<file path="src/rtl/m6809_uart_tx_if.sv">
// rtl/m6809_uart_tx_if.sv - CPU register bus between the 6809 core decode and the UART transmitter
interface m6809_uart_tx_if;
    logic       sel;
    logic [1:0] a;
    logic [7:0] din;
    logic       data_rw_n;
    logic [7:0] dout;

    modport master (output sel, output a, output din, output data_rw_n, input dout);
    modport slave  (input sel, input a, input din, input data_rw_n, output dout);
endinterface

</file>
<file path="src/rtl/m6809_uart_tx.sv">
// rtl/m6809_uart_tx.sv - 8N1 UART transmitter with FIFO and register map; optional irq_b via M6809_UART_TX_IRQ_EN
module m6809_uart_tx #(
    parameter int          FIFO_DEPTH     = 8,
    parameter logic [15:0] BAUD_DIV_RESET = 16'd434
) (
    input  logic              clk,
    input  logic              reset,
    m6809_uart_tx_if.slave    bus,
    output logic              txd,
`ifdef M6809_UART_TX_IRQ_EN
    output logic              irq_b,
`endif
    output logic              busy
);
    localparam int AW = $clog2(FIFO_DEPTH);

    typedef enum logic [1:0] {IDLE, START, DATA, STOP} state_t;

    state_t        state, state_n;
    logic [7:0]    mem [FIFO_DEPTH];
    logic [AW-1:0] wr_ptr, rd_ptr;
    logic [AW:0]   count;
    logic [15:0]   div, div_eff, reload, cnt, cnt_n;
    logic [2:0]    idx, idx_n;
    logic [7:0]    sh, sh_n;
    logic          txd_n, pop, push, push_req, wr, fifo_empty, fifo_full;
    logic          overflow, irq_en;

    assign wr         = bus.sel & ~bus.data_rw_n;
    assign push_req   = wr & (bus.a == 2'd0);
    assign fifo_empty = (count == '0);
    assign fifo_full  = (count == (AW+1)'(FIFO_DEPTH));
    // A full FIFO still accepts a write when the head is leaving on the same edge.
    assign push       = push_req & (~fifo_full | pop);
    // Divisor is sampled only at counter reloads so a bit never changes length mid-way.
    assign div_eff    = (div == 16'd0) ? 16'd1 : div;
    assign reload     = div_eff - 16'd1;
    assign busy       = (state != IDLE) | ~fifo_empty;

    // Frame sequencing: next state, bit timing, shift register and next txd level.
    always_comb begin
        state_n = state;
        cnt_n   = cnt;
        idx_n   = idx;
        sh_n    = sh;
        txd_n   = txd;
        pop     = 1'b0;
        case (state)
            IDLE: begin
                if (!fifo_empty) begin
                    pop     = 1'b1;
                    sh_n    = mem[rd_ptr];
                    cnt_n   = reload;
                    state_n = START;
                    txd_n   = 1'b0;
                end
            end
            START: begin
                if (cnt == 16'd0) begin
                    state_n = DATA;
                    txd_n   = sh[0];
                    sh_n    = {1'b0, sh[7:1]};
                    idx_n   = 3'd0;
                    cnt_n   = reload;
                end else begin
                    cnt_n = cnt - 16'd1;
                end
            end
            DATA: begin
                if (cnt == 16'd0) begin
                    cnt_n = reload;
                    if (idx == 3'd7) begin
                        state_n = STOP;
                        txd_n   = 1'b1;
                    end else begin
                        idx_n = idx + 3'd1;
                        txd_n = sh[0];
                        sh_n  = {1'b0, sh[7:1]};
                    end
                end else begin
                    cnt_n = cnt - 16'd1;
                end
            end
            STOP: begin
                if (cnt == 16'd0) begin
                    // Chain straight into the next start bit when more data is queued.
                    if (!fifo_empty) begin
                        pop     = 1'b1;
                        sh_n    = mem[rd_ptr];
                        cnt_n   = reload;
                        state_n = START;
                        txd_n   = 1'b0;
                    end else begin
                        state_n = IDLE;
                    end
                end else begin
                    cnt_n = cnt - 16'd1;
                end
            end
            default: state_n = IDLE;
        endcase
    end

    // Frame state registers; reset aborts any frame and forces the line idle.
    always_ff @(posedge clk) begin
        if (reset) begin
            state <= IDLE;
            cnt   <= 16'd0;
            idx   <= 3'd0;
            sh    <= 8'd0;
            txd   <= 1'b1;
        end else begin
            state <= state_n;
            cnt   <= cnt_n;
            idx   <= idx_n;
            sh    <= sh_n;
            txd   <= txd_n;
        end
    end

    // FIFO storage; contents are don't-care while count is zero.
    always_ff @(posedge clk) begin
        if (push) begin
            mem[wr_ptr] <= bus.din;
        end
    end

    // FIFO pointers and occupancy.
    always_ff @(posedge clk) begin
        if (reset) begin
            wr_ptr <= '0;
            rd_ptr <= '0;
            count  <= '0;
        end else begin
            if (push) wr_ptr <= wr_ptr + 1'b1;
            if (pop)  rd_ptr <= rd_ptr + 1'b1;
            case ({push, pop})
                2'b10:   count <= count + 1'b1;
                2'b01:   count <= count - 1'b1;
                default: count <= count;
            endcase
        end
    end

    // Writable registers: divisor, sticky overflow, irq enable.
    always_ff @(posedge clk) begin
        if (reset) begin
            div      <= BAUD_DIV_RESET;
            overflow <= 1'b0;
            irq_en   <= 1'b0;
        end else begin
            if (push_req && fifo_full && !pop) begin
                overflow <= 1'b1;
            end else if (wr && bus.a == 2'd1 && bus.din[3]) begin
                overflow <= 1'b0;
            end
            if (wr && bus.a == 2'd2) div[7:0]  <= bus.din;
            if (wr && bus.a == 2'd3) div[15:8] <= bus.din;
`ifdef M6809_UART_TX_IRQ_EN
            if (wr && bus.a == 2'd1) irq_en <= bus.din[7];
`endif
        end
    end

`ifdef M6809_UART_TX_IRQ_EN
    // Level interrupt: asserted while enabled and the transmitter has fully drained.
    always_ff @(posedge clk) begin
        if (reset) begin
            irq_b <= 1'b1;
        end else begin
            irq_b <= ~(irq_en & fifo_empty & (state == IDLE));
        end
    end
`endif

    // Read mux; reads have no side effects.
    always_comb begin
        bus.dout = 8'h00;
        case (bus.a)
            2'd1:    bus.dout = {irq_en, 3'b000, overflow, fifo_empty, fifo_full, state != IDLE};
            2'd2:    bus.dout = div[7:0];
            2'd3:    bus.dout = div[15:8];
            default: bus.dout = 8'h00;
        endcase
    end
endmodule
</file>
<file path="src/flat_wrapper.sv">
// flat-port wrapper written by rule: the top's interface ports become plain ports
module m6809_uart_tx_flat 
#(
    parameter int          FIFO_DEPTH     = 8,
    parameter logic [15:0] BAUD_DIV_RESET = 16'd434
)
  (clk, reset, txd, busy, bus_sel, bus_a, bus_din, bus_data_rw_n, bus_dout);
  m6809_uart_tx_if bus_i ();
  input  logic clk;
  input  logic reset;
  output logic txd;
  output logic busy;
  input wire logic [$bits(bus_i.sel)-1:0] bus_sel;
  input wire logic [$bits(bus_i.a)-1:0] bus_a;
  input wire logic [$bits(bus_i.din)-1:0] bus_din;
  input wire logic [$bits(bus_i.data_rw_n)-1:0] bus_data_rw_n;
  output wire logic [$bits(bus_i.dout)-1:0] bus_dout;
  assign bus_i.sel = bus_sel;
  assign bus_i.a = bus_a;
  assign bus_i.din = bus_din;
  assign bus_i.data_rw_n = bus_data_rw_n;
  assign bus_dout = bus_i.dout;
  m6809_uart_tx #(.FIFO_DEPTH(FIFO_DEPTH), .BAUD_DIV_RESET(BAUD_DIV_RESET)) u_core (.clk(clk), .reset(reset), .bus(bus_i), .txd(txd), .busy(busy));
endmodule
</file>
<file path="config.mk">
export PLATFORM = ihp-sg13g2
export DESIGN_NAME = m6809_uart_tx_flat
export DESIGN_NICKNAME = d
export VERILOG_FILES = /design/src/rtl/m6809_uart_tx_if.sv /design/src/rtl/m6809_uart_tx.sv /design/src/flat_wrapper.sv
export SDC_FILE = /design/constraint.sdc
export NUM_CORES = 1
export LEC_CHECK = 0
export ABC_AREA = 1
export BUFFER_PORTS_ARGS = -buffer_cell sg13g2_buf_2
export CAP_MARGIN = 15
export CORE_MARGIN = 17
export CORE_UTILIZATION = 40
export CTS_CLUSTER_SIZE = 8
export DETAILED_ROUTE_END_ITERATION = 8
export PLACE_DENSITY_LB_ADDON = 0.1
export SLEW_MARGIN = 20
export SYNTH_ARGS = -nofsm -noshare
export SYNTH_HDL_FRONTEND = slang
export SYNTH_SLANG_ARGS = --single-unit
export TNS_END_PERCENT = 30
</file>
<file path="constraint.sdc">
create_clock -name clk -period 5.75 [get_ports clk]
set_clock_uncertainty 0.2 [all_clocks]
set_input_delay 1.15 -clock clk [delete_from_list [all_inputs] [get_ports clk]]
set_output_delay 1.15 -clock clk [all_outputs]
set_load 0.1 [all_outputs]
</file>
Yosys cells after proc, flatten, opt, wreduce, memory -nomap -nowiden --
Memory sizes are Yosys's and may differ from the RTL's. A register that Yosys moved wholly into a read port is not among the register bits. Index checks and enable logic that the tools add are counted.
Storage, ports and cells: flip-flop bits (word level) 57, bits in latches 0, memory bits (writable) 64, ROM bits 0, bits of input ports 14, output and inout bits 10, logic and storage cells 103, memories kept 1
Memory list:
- u_core.mem | depth 8, width 8, rd ports 1, clocked after Yosys merged registers in 1, wr ports 1, RTL line m6809_uart_tx.sv:20 | logic [7:0] mem [FIFO_DEPTH];
Operators by class: add/subtract/negate cells 7, multipliers 0, divide/modulo/power cells 0, $lt $le $gt $ge 0, equality and inequality tests 16, shifts and indexed selects 0, mux-type cells 39, bitwise operators 8, reduce and logical (&&, ||, !) cells 21
Operator list (count):
- two-way mux 16 bit | 4
- case mux 16 bit (3 select lines) | 1
- two-way mux 8 bit | 5
- logical NOT 16 bit | 2
- case mux 8 bit (4 select lines) | 1
- subtractor 16 x 1 -> 16 bit (second input constant) | 2
- case mux 8 bit (3 select lines) | 1
- two-way mux 3 bit | 5
- two-way mux 1 bit | 12
- == test 2 bit (second input constant) | 5
- two-way mux 2 bit | 5
- adder 3 x 1 -> 3 bit (second input constant) | 3
- != test 2 x 1 -> 1 bit (second input constant) | 4
- case mux 2 bit (4 select lines) | 1
- case mux 4 bit (2 select lines) | 1
- AND reduction 4 bit | 2
- nonzero test 2 bit | 4
- == test 2 x 1 -> 1 bit (second input constant) | 3
- logical AND 1 bit | 6
- case mux 3 bit (2 select lines) | 1
- AND reduction 5 bit | 1
- adder 4 x 1 -> 4 bit (second input constant) | 1
- == test 4 bit (second input constant) | 1
- logical NOT 2 bit | 2
- 12 further kinds | 18

Depth between registers and ports, before layout --
Gate-level depths: netlist (run 1).
depth in word-level cells 8, mapped depth 18, gate-level depth less buffers 17

Worst setup path before layout (run 1) --
OpenSTA, ideal clock, no wires.
path kind input port to output port, from input bus_a[1], to output bus_dout[1], arrival time 2.077 ns, required time 4.400 ns, setup slack 2.323 ns, cell stages on the path 2, buffers on the path 0, cells stage by stage nand2_1 -> o21ai_1
On the way: cells in the longest elaborated chain, start to end 2, elaborated cells on any way between the ends 4, classes of those cells 3 x eq/ne; 1 x mux
RTL lines:
- start: declaration | RTL line flat_wrapper.sv:14 | input wire logic [$bits(bus_i.a)-1:0] bus_a;
- == test 2 bit / == test 2 x 1 -> 1 bit (equally long branches) | RTL line m6809_uart_tx.sv:179 | case (bus.a)
- case mux 8 bit (3 select lines) (*) | RTL line m6809_uart_tx.sv:179
- end: declaration | RTL line flat_wrapper.sv:17 | output wire logic [$bits(bus_i.dout)-1:0] bus_dout;
Mark *: on every way between the ends. The rest lies on a longest branch, timed or not.

Final worst setup path (run 1) --
from input bus_a[1], to output bus_dout[2]
Same word-level chain as after synthesis.

==> results.yml, run 1 <==
timing:
  fanout_violations: 1
  slew_violations: 0
  period_minus_slack_ps: 3300
  hold_viol_final: 0
  finalCritPeriodShare_pct: 57.4
  max_slew_margin_pct: 88.2
  rsz0062_at_grt: "false"
  setup-violations-final: 0
  setup_slack_ps: 2450
  tightest_slew_ps: 295
  hold_slack_ps: 85.3
  fmax_mhz: 303
  setup_tns_ps: 0
status:
  violations: "max-fanout violations"
  outcome: "finished, violations left"
clocking:
  cts_buffers: 49
  ctsResizeCount: 0
  postCtsSetupRepairBufs: 0
  clockRootBuffer: "buf_8"
  clock_sinks: 124
  clk_latency_ps: 380
  cts_tree: "built"
  clk_pin_slew_ps: 20
  holdBufCountCts: 0
  clk_path_buf_depth: 3
  cts_max_level: 5
synth:
  postSynthAreaPerCell_um2: 14.9
  synth-xor-area-share_pct: 1.72
  synth_compound_area_share_pct: 20.1
  synth-seq-cells: 124
  seq_area_frac_synth_pct: 51.5
  synthCells: 794
  yosys_warnings: 1
  yosysUniqueCellTypes: 31
  syn_area_mm2: 0.0118
  synth_comb_area_leader: "compound AO/OA/AOI/OAI gates"
  synth.mux.area_fraction_pct: 1.08
  synth-simple-area-share_pct: 18.2
global_routing:
  grt_max_degree: 17
  grt_overflow: 0
  grt_usage_pct: 7.63
  grt_pass1_wl_um: 37500
  antenna_found_initial: 0
  first_global_vias: 6015
critical_path:
  reg2reg_depth: 14
  crit_arrival_ps: 1950
  endpoint_kind: "primary output"
  cp-start-kind: "input port"
  crit_top_cell: "buf_2"
  crit_family: "buffers and inverters"
  cp_max_fo: 8
  slowest_stage: "buf_2"
  worstPathCellList: "buf_2 > nor2b_1 > buf_1 > a22oi_1 > o21ai_1 > buf_2"
  rrSetupSlack_ps: 2690
  critical_path.reg2reg.startpoint: "u_core.cnt[0]"
  cp.depth: 6
  crit_path_max_incr_delay_ps: 260
  r2r_end: "u_core.cnt[2]"
  crit_start: "bus_a[1]"
  worstPathRequired_ps: 4400
  cp-endpoint: "bus_dout[2]"
  crit_buf_inv: 3
  critPathKind: "in -> out"
place:
  dp_hpwl_um: 17400
  place_ws_ps: 2470
  place.gp.congestion: 0.515
  io_buffer_count: 23
final_layout:
  fin_nets: 1019
  diodes: 0
  fin_util_pct: 50.6
  syn_to_final_growth_pct: 22.3
  layout-drive-gt1-share_pct: 8.54
power_and_ir_drop:
  p_int_mw: 2.38
  pwr-share-clk_pct: 35.8
  p_leak_nw: 952
  sw_frac_of_total_pct: 26.6
  p_switching_mw: 0.862
  combPwrFrac_pct: 21.1
  power.density_mw_per_mm2: 225
  power_mw: 3.25
  seqPwrFrac_pct: 43.1
  irDropWorstVdd_mv: 7.95
floorplan:
  nWellTaps: 0
  start_util_pct: 41.4
  fp.dieW_um: 206
  core_area_mm2: 0.0285
  io_pins: 24
  placementRows: 44
  die_area_mm2: 0.0423
  fp.dieH_um: 206
route:
  drt_iter0_drc: 261
  vias: 5714
  drtAntennaViolNets: 0
  drc_errors: 0
  dr.pass1.iters: 4
  wl_per_cell_um: 22.8
  routed_via_density: 5.67
  routed_wl_um: 23000
min_path:
  hp-class: "reg -> reg"
job:
  cap_violations: 0
-- cell type report --
class	count	area, um2
fillers	1662	14100
flip-flops and latches	124	6070
multi-input cells	539	4840
tie cells	124	900
clock inverters	4	21.8
inverters	92	506
repair buffers	75	586
clock buffers	49	1500
-- worst min-delay path by stage --
stage                           from               end  slack [ps]  cells after the start
finish              u_core.mem[4][0]  u_core.mem[4][0]          90                      2
CTS                 u_core.mem[0][1]  u_core.mem[0][1]          90                      2
global placement    u_core.mem[0][3]  u_core.mem[0][3]          80                      2
floorplan           u_core.rd_ptr[2]         flip-flop          60                      1
global route        u_core.mem[6][4]  u_core.mem[6][4]         100                      2
detailed placement  u_core.mem[0][1]  u_core.mem[0][1]          80                      2
-- Yosys cell counts --
cell type	number	area share, %
a21o_1	4	0.43
a21oi_1	87	6.7
a21oi_2	1	0.12
a221oi_1	11	1.4
a22oi_1	10	0.92
and2_1	1	0.077
and3_1	1	0.11
buf_1	22	1.4
buf_2	9	0.69
buf_4	4	0.49
buf_8	3	0.60
dfrbpq_1	124	52
inv_1	91	4.2
inv_4	1	0.092
mux2_1	7	1.1
nand2_1	124	7.6
nand2_2	7	0.65
nand2b_1	18	1.4
nand3_1	20	1.5
nand3b_1	1	0.11
nand4_1	6	0.55
nor2_1	65	4.0
nor2_2	3	0.28
nor2b_1	9	0.69
nor3_1	9	0.69
nor3_2	2	0.28
nor4_1	1	0.092
o21ai_1	137	11
or2_1	1	0.077
tiehi	1	0.062
xnor2_1	14	1.7
-- registers in the layout, indices dropped and copies added, names as in the netlist, named ones only --
register         cells
u_core.div          16
u_core.mem          64
u_core.idx           3
u_core.wr_ptr        3
u_core.cnt          16
u_core.count         4
u_core.state         2
u_core.overflow      1
u_core.txd           1
u_core.rd_ptr        3
u_core.sh            8
-- through the flow --
stage                     cell area (um2)  std cells
after floorplan                     12700        917
after global placement              12900        954
after detailed placement            12900        954
after CTS                           14400       1007
after global routing                14400       1007
final                               14400       1007
-- power groups by stage --
stage / registers, mW / clock network (mW) / logic, mW
floorplan: 1.40 / 0 / 0.516
detailed placement: 1.41 / 0 / 0.680
global route: 1.41 / 1.22 / 0.770
finish: 1.40 / 1.16 / 0.686
CTS: 1.40 / 1.17 / 0.685
global placement: 1.40 / 0 / 0.665
-- cells by family (layout without fill, tap and decap cells) --
family	count (synthesis)	count (layout)
compound gates	250	250
xor+xnor	14	14
buf+inv	130	220
flops	124	124
mux	7	7
other cells	1	124
simple gates	268	268
-- cells in the final DEF, fill, tap and decap left out, types with 11 or more instances in the layout --
cell type	count
nand2b_1	18
inv_1	95
nand3_1	20
dfrbpq_1	124
xnor2_1	14
a221oi_1	11
nand2_1	124
buf_2	23
tiehi	124
buf_8	33
nor2_1	65
a21oi_1	87
o21ai_1	137
buf_1	52
buf_16	16
-- worst min-delay path, cell delays in order, from the launching register on --
cell and delay [ps]:
dfrbpq_1 170, nand2_1 40, o21ai_1 40
-- per-layer routing --
metal	up-vias	global-route usage [%]	wire, um
Metal1	3040	-	-
Metal2	2595	17.7	11900
Metal3	79	13.3	10900
Metal4	0	0	270
Metal5	-	0	0
Note: power is estimated with default switching activity, not from simulation.
==> run 2: changes to the inputs <==
==> constraint.sdc (replaced) <==
create_clock -name clk -period 3.3 [get_ports clk]
set_clock_uncertainty 0.2 [all_clocks]
set_input_delay 0.66 -clock clk [delete_from_list [all_inputs] [get_ports clk]]
set_output_delay 0.66 -clock clk [all_outputs]
set_load 0.1 [all_outputs]
==> results.yml, run 2 (synthesis results as in run 1) <==
critical_path:
  crit_start: "u_core.cnt[0]"
  cp_max_fo: 8
  critical_path.reg2reg.startpoint: "u_core.cnt[0]"
  worstPathCellList: "nor2_2 > nand4_1 > nor3_2 > nand4_1 > nor3_2 > nand4_1 > nand2_2 > nand2_2 > a21oi_2 > inv_4 > nor2_2 > nand2b_1 > buf_1 > o21ai_1"
  crit_family: "simple AND/OR/NAND/NOR gates"
  slowest_stage: "nand4_1"
  crit_path_max_incr_delay_ps: 280
  crit_arrival_ps: 2880
  crit_top_cell: "nand4_1"
  crit_buf_inv: 2
  reg2reg_depth: 14
  cp-start-kind: "flip-flop"
  rrSetupSlack_ps: 460
  worstPathRequired_ps: 3330
  endpoint_kind: "flip-flop"
  critPathKind: "reg -> reg"
  r2r_end: "u_core.mem[3][3]"
floorplan:
  fp.dieW_um: 206
  fp.dieH_um: 206
  die_area_mm2: 0.0423
  core_area_mm2: 0.0285
  nWellTaps: 0
  placementRows: 44
  io_pins: 24
  start_util_pct: 41.4
clocking:
  clk_latency_ps: 370
  clk_path_buf_depth: 3
  cts_tree: "built"
  ctsResizeCount: 0
  holdBufCountCts: 0
  clock_sinks: 124
  clockRootBuffer: "buf_8"
  cts_buffers: 49
  postCtsSetupRepairBufs: 0
  clk_pin_slew_ps: 30
  cts_max_level: 5
place:
  dp_hpwl_um: 17700
  place_ws_ps: 510
  dp.cells: 954
  place.gp.congestion: 0.508
  io_buffer_count: 23
  dpl-instance-area_mm2: 0.0129
final_layout:
  final_cell_mix: "o21ai_1, nand2_1, dfrbpq_1, tiehi, inv_1"
  multi_input_area_mm2: 0.00484
  layoutNonFillerInstCount: 1007
  diodes: 0
  mostFrequentLayoutCell: "o21ai_1"
  fin_nets: 1019
  top_register: "u_core.mem"
  regArea_mm2: 0.00607
  fillers: 1674
  reg.largest.list: "u_core.mem: 64 flops, u_core.cnt: 16 flops, u_core.div: 16 flops"
  syn_to_final_growth_pct: 22.3
  final_cell_area_mm2: 0.0144
  largest_reg_flops: 64
  layout-drive-gt1-share_pct: 8.54
route:
  drc_errors: 0
  dr.pass1.iters: 4
  routed_wl_um: 23000
  routed_via_density: 5.62
  wl_per_cell_um: 22.8
  vias: 5659
  drt_iter0_drc: 234
  drtAntennaViolNets: 0
power_and_ir_drop:
  power.density_mw_per_mm2: 390
  irDropWorstVdd_mv: 8.12
  sw_frac_of_total_pct: 26.2
  pwr-share-clk_pct: 35.6
  combPwrFrac_pct: 21.1
  seqPwrFrac_pct: 43.3
  p_switching_mw: 1.48
  p_leak_nw: 951
  p_int_mw: 4.15
  power_mw: 5.63
global_routing:
  antenna_found_initial: 0
  grt_max_degree: 17
  grt_overflow: 0
  grt_usage_pct: 7.58
  grt_pass1_wl_um: 37000
  first_global_vias: 5910
timing:
  tightest_slew_ps: 283
  setup_slack_ps: 457
  slew_violations: 0
  rsz0062_at_grt: "false"
  setup-violations-final: 0
  period_minus_slack_ps: 2840
  max_slew_margin_pct: 88.7
  fanout_violations: 1
  hold_viol_final: 0
  finalCritPeriodShare_pct: 86.1
  fmax_mhz: 352
  setup_tns_ps: 0
status:
  outcome: "finished, violations left"
  violations: "max-fanout violations"
min_path:
  holdPathEnd: "u_core.mem[4][7]"
  hp-class: "reg -> reg"
  min_from: "u_core.mem[4][7]"
  min_path_cells: 2
job:
  cap_violations: 0
run 2: tightest hold or removal path, cell delays in order (launching register included):
cell and delay (ps):
dfrbpq_1 170, nand2_1 40, o21ai_1 40
run 2: final cells by class:
class                   count  share of cell area, %
inverters                  92                   3.51
multi-input cells         539                   33.5
tie cells                 124                   6.24
clock inverters             4                  0.151
flip-flops and latches    124                   42.1
clock buffers              49                   10.4
repair buffers             75                   4.06
run 2: worst max-delay path by stage:
stage,slack [ps],to,cells past startpoint
5_1_grt,150,u_core.mem[1][7],15
4_1_cts,510,u_core.mem[3][3],14
6_report,460,u_core.mem[3][3],14
2_1_floorplan,850,bus_dout[1],2
3_5_place_dp,510,u_core.mem[3][3],14
3_3_place_gp,620,u_core.mem[5][5],12
run 2: per-stage QoR:
step | util [%] | hold WS (ps)
global placement | 45.3 | 72.8
global route | 50.6 | 98.5
finish | 50.6 | 85.1
floorplan | - | 57.2
CTS | 50.6 | 88.1
detailed placement | 45.3 | 79.1
run 2: power by group through the flow:
| stage | combinational, mW | sequential [mW] | clock, mW |
|---|---|---|---|
| after floorplan | 0.899 | 2.44 | 0 |
| after global placement | 1.16 | 2.45 | 0 |
| after detailed placement | 1.18 | 2.46 | 0 |
| after CTS | 1.18 | 2.44 | 2.03 |
| after global routing | 1.33 | 2.46 | 2.10 |
| final | 1.19 | 2.44 | 2.00 |
run 2: routing by layer:
metal   part of all wire, %  vias to the layer above  wire length, um  track usage [%]
Metal5                    0                        -                0                0
Metal4                  1.1                        0              245                0
Metal3                   47                       58            10900             13.1
Metal2                   52                     2550            11900             17.7
Metal1                    -                     3051                -                -
==> run 3: changes to the inputs <==
--- a/config.mk
+++ b/config.mk
@@ -7,12 +7,12 @@
 export LEC_CHECK = 0
 export ABC_AREA = 1
 export BUFFER_PORTS_ARGS = -buffer_cell sg13g2_buf_2
-export CAP_MARGIN = 15
 export CORE_MARGIN = 17
 export CORE_UTILIZATION = 40
 export CTS_CLUSTER_SIZE = 8
 export DETAILED_ROUTE_END_ITERATION = 8
 export PLACE_DENSITY_LB_ADDON = 0.1
+export RECOVER_POWER = 100
 export SLEW_MARGIN = 20
 export SYNTH_ARGS = -nofsm -noshare
 export SYNTH_HDL_FRONTEND = slang
==> results.yml, run 3 (synthesis results as in run 1) <==
timing:
  hold_slack_ps: 85.1
  setup-violations-final: 0
  hold_viol_final: 0
  tightest_slew_ps: 438
  slew_violations: 0
  period_minus_slack_ps: 2920
  finalCritPeriodShare_pct: 88.6
  max_slew_margin_pct: 82.5
  fanout_violations: 1
  rsz0062_at_grt: "false"
  fmax_mhz: 342
  setup_tns_ps: 0
floorplan:
  fp.dieW_um: 206
  core_area_mm2: 0.0285
  io_pins: 24
  fp.dieH_um: 206
  nWellTaps: 0
  die_area_mm2: 0.0423
  placementRows: 44
  start_util_pct: 41.4
clocking:
  clk_path_buf_depth: 3
  postCtsSetupRepairBufs: 0
  holdBufCountCts: 0
  clk_latency_ps: 370
  cts_buffers: 49
  clock_sinks: 124
  ctsResizeCount: 0
  clk_pin_slew_ps: 30
  cts_max_level: 5
  clockRootBuffer: "buf_8"
  cts_tree: "built"
global_routing:
  grt_overflow: 0
  first_global_vias: 5910
  grt_pass1_wl_um: 37000
  grt_max_degree: 17
  grt_usage_pct: 7.58
  antenna_found_initial: 0
critical_path:
  worstPathRequired_ps: 3330
  critPathKind: "reg -> reg"
  crit_arrival_ps: 2960
  cp-start-kind: "flip-flop"
  reg2reg_depth: 14
  endpoint_kind: "flip-flop"
  cp_max_fo: 8
power_and_ir_drop:
  p_leak_nw: 951
  p_switching_mw: 1.48
  pwr-share-clk_pct: 35.6
  sw_frac_of_total_pct: 26.3
  combPwrFrac_pct: 21.0
  power.density_mw_per_mm2: 391
  irDropWorstVdd_mv: 8.07
  seqPwrFrac_pct: 43.4
  p_int_mw: 4.14
final_layout:
  mostFrequentLayoutCell: "o21ai_1"
  diodes: 0
  fillers: 1682
  top_register: "u_core.mem"
  fin_nets: 1019
  reg.largest.list: "u_core.mem: 64 flops, u_core.cnt: 16 flops, u_core.div: 16 flops"
  layout-drive-gt1-share_pct: 7.15
  final_cell_mix: "o21ai_1, nand2_1, dfrbpq_1, tiehi, inv_1"
  syn_to_final_growth_pct: 22.1
  fin_util_pct: 50.5
  largest_reg_flops: 64
route:
  drt_iter0_drc: 240
  vias: 5672
  routed_via_density: 5.63
  dr.pass1.iters: 4
  drtAntennaViolNets: 0
  drc_errors: 0
  routed_wl_um: 23000
  wl_per_cell_um: 22.8
place:
  dp_hpwl_um: 17700
  place.gp.congestion: 0.508
  io_buffer_count: 23
job:
  cap_violations: 0
status:
  violations: "max-fanout violations"
  outcome: "finished, violations left"
min_path:
  hp-class: "reg -> reg"
  min_path_cells: 2
==> run 3: cell types whose count changed in the layout (fill, tap and decap cells not counted) <==
cell | before | now
nand2_1 | 124 | 127
buf_1 | 52 | 63
nand2_2 | 7 | 4
buf_2 | 23 | 12
==> run 3: power by group through the flow <==
| stage | clock network, mW | logic [mW] | registers, mW |
|---|---|---|---|
| finish | 2.00 | 1.18 | 2.44 |
| global route | 2.10 | 1.32 | 2.46 |
| CTS | 2.03 | 1.18 | 2.44 |
| detailed placement | 0 | 1.18 | 2.46 |
| global placement | 0 | 1.16 | 2.45 |
| floorplan | 0 | 0.899 | 2.44 |
==> run 3: per-layer routing <==
layer   track usage [%]  up-vias  wire [um]
Metal1                -     3051          -
Metal2             17.7     2573      11900
Metal3             13.1       48      10900
Metal4                0        0        192
Metal5                0        -          0
==> run 3: final cells by class <==
type | instances | area [um2] | area share (%)
clock buffer | 49 | 1500 | 10.4
clock inverter | 4 | 21.8 | 0.151
inverter | 92 | 506 | 3.52
multi-input combinational | 539 | 4830 | 33.5
sequential | 124 | 6070 | 42.2
tie | 124 | 900 | 6.25
timing repair buffer | 75 | 566 | 3.93
==> run 3: worst max-delay path, cell delays in order, from the launching register on <==
cell and delay, ps:
dfrbpq_1 190, nor2_2 120, nand4_1 260, nor3_2 190, nand4_1 260, nor3_2 160, nand4_1 270, nand2_1 250
nand2_2 130, a21oi_2 180, inv_4 70, nor2_2 80, nand2b_1 160, buf_1 170, o21ai_1 110
==> run 3: path summary, 6_finish.rpt <==
path | slack (ps) | end | start
setup / recovery | 380 | u_core.mem[3][3] | u_core.cnt[0]
hold / removal | 90 | u_core.mem[4][7] | u_core.mem[4][7]
setup reg to reg | 380 | u_core.mem[3][3] | u_core.cnt[0]
hold reg to reg | 90 | u_core.mem[4][7] | u_core.mem[4][7]
==> run 3: metrics by stage <==
step / setup slack (ps) / std cells / total power, mW / area (um2)
after floorplan: 853 / 917 / 3.33 / 12700
after global placement: 622 / 954 / 3.61 / 12900
after detailed placement: 510 / 954 / 3.63 / 12900
after CTS: 505 / 1007 / 5.65 / 14400
after global routing: 93.9 / 1007 / 5.88 / 14400
final: 375 / 1007 / 5.62 / 14400
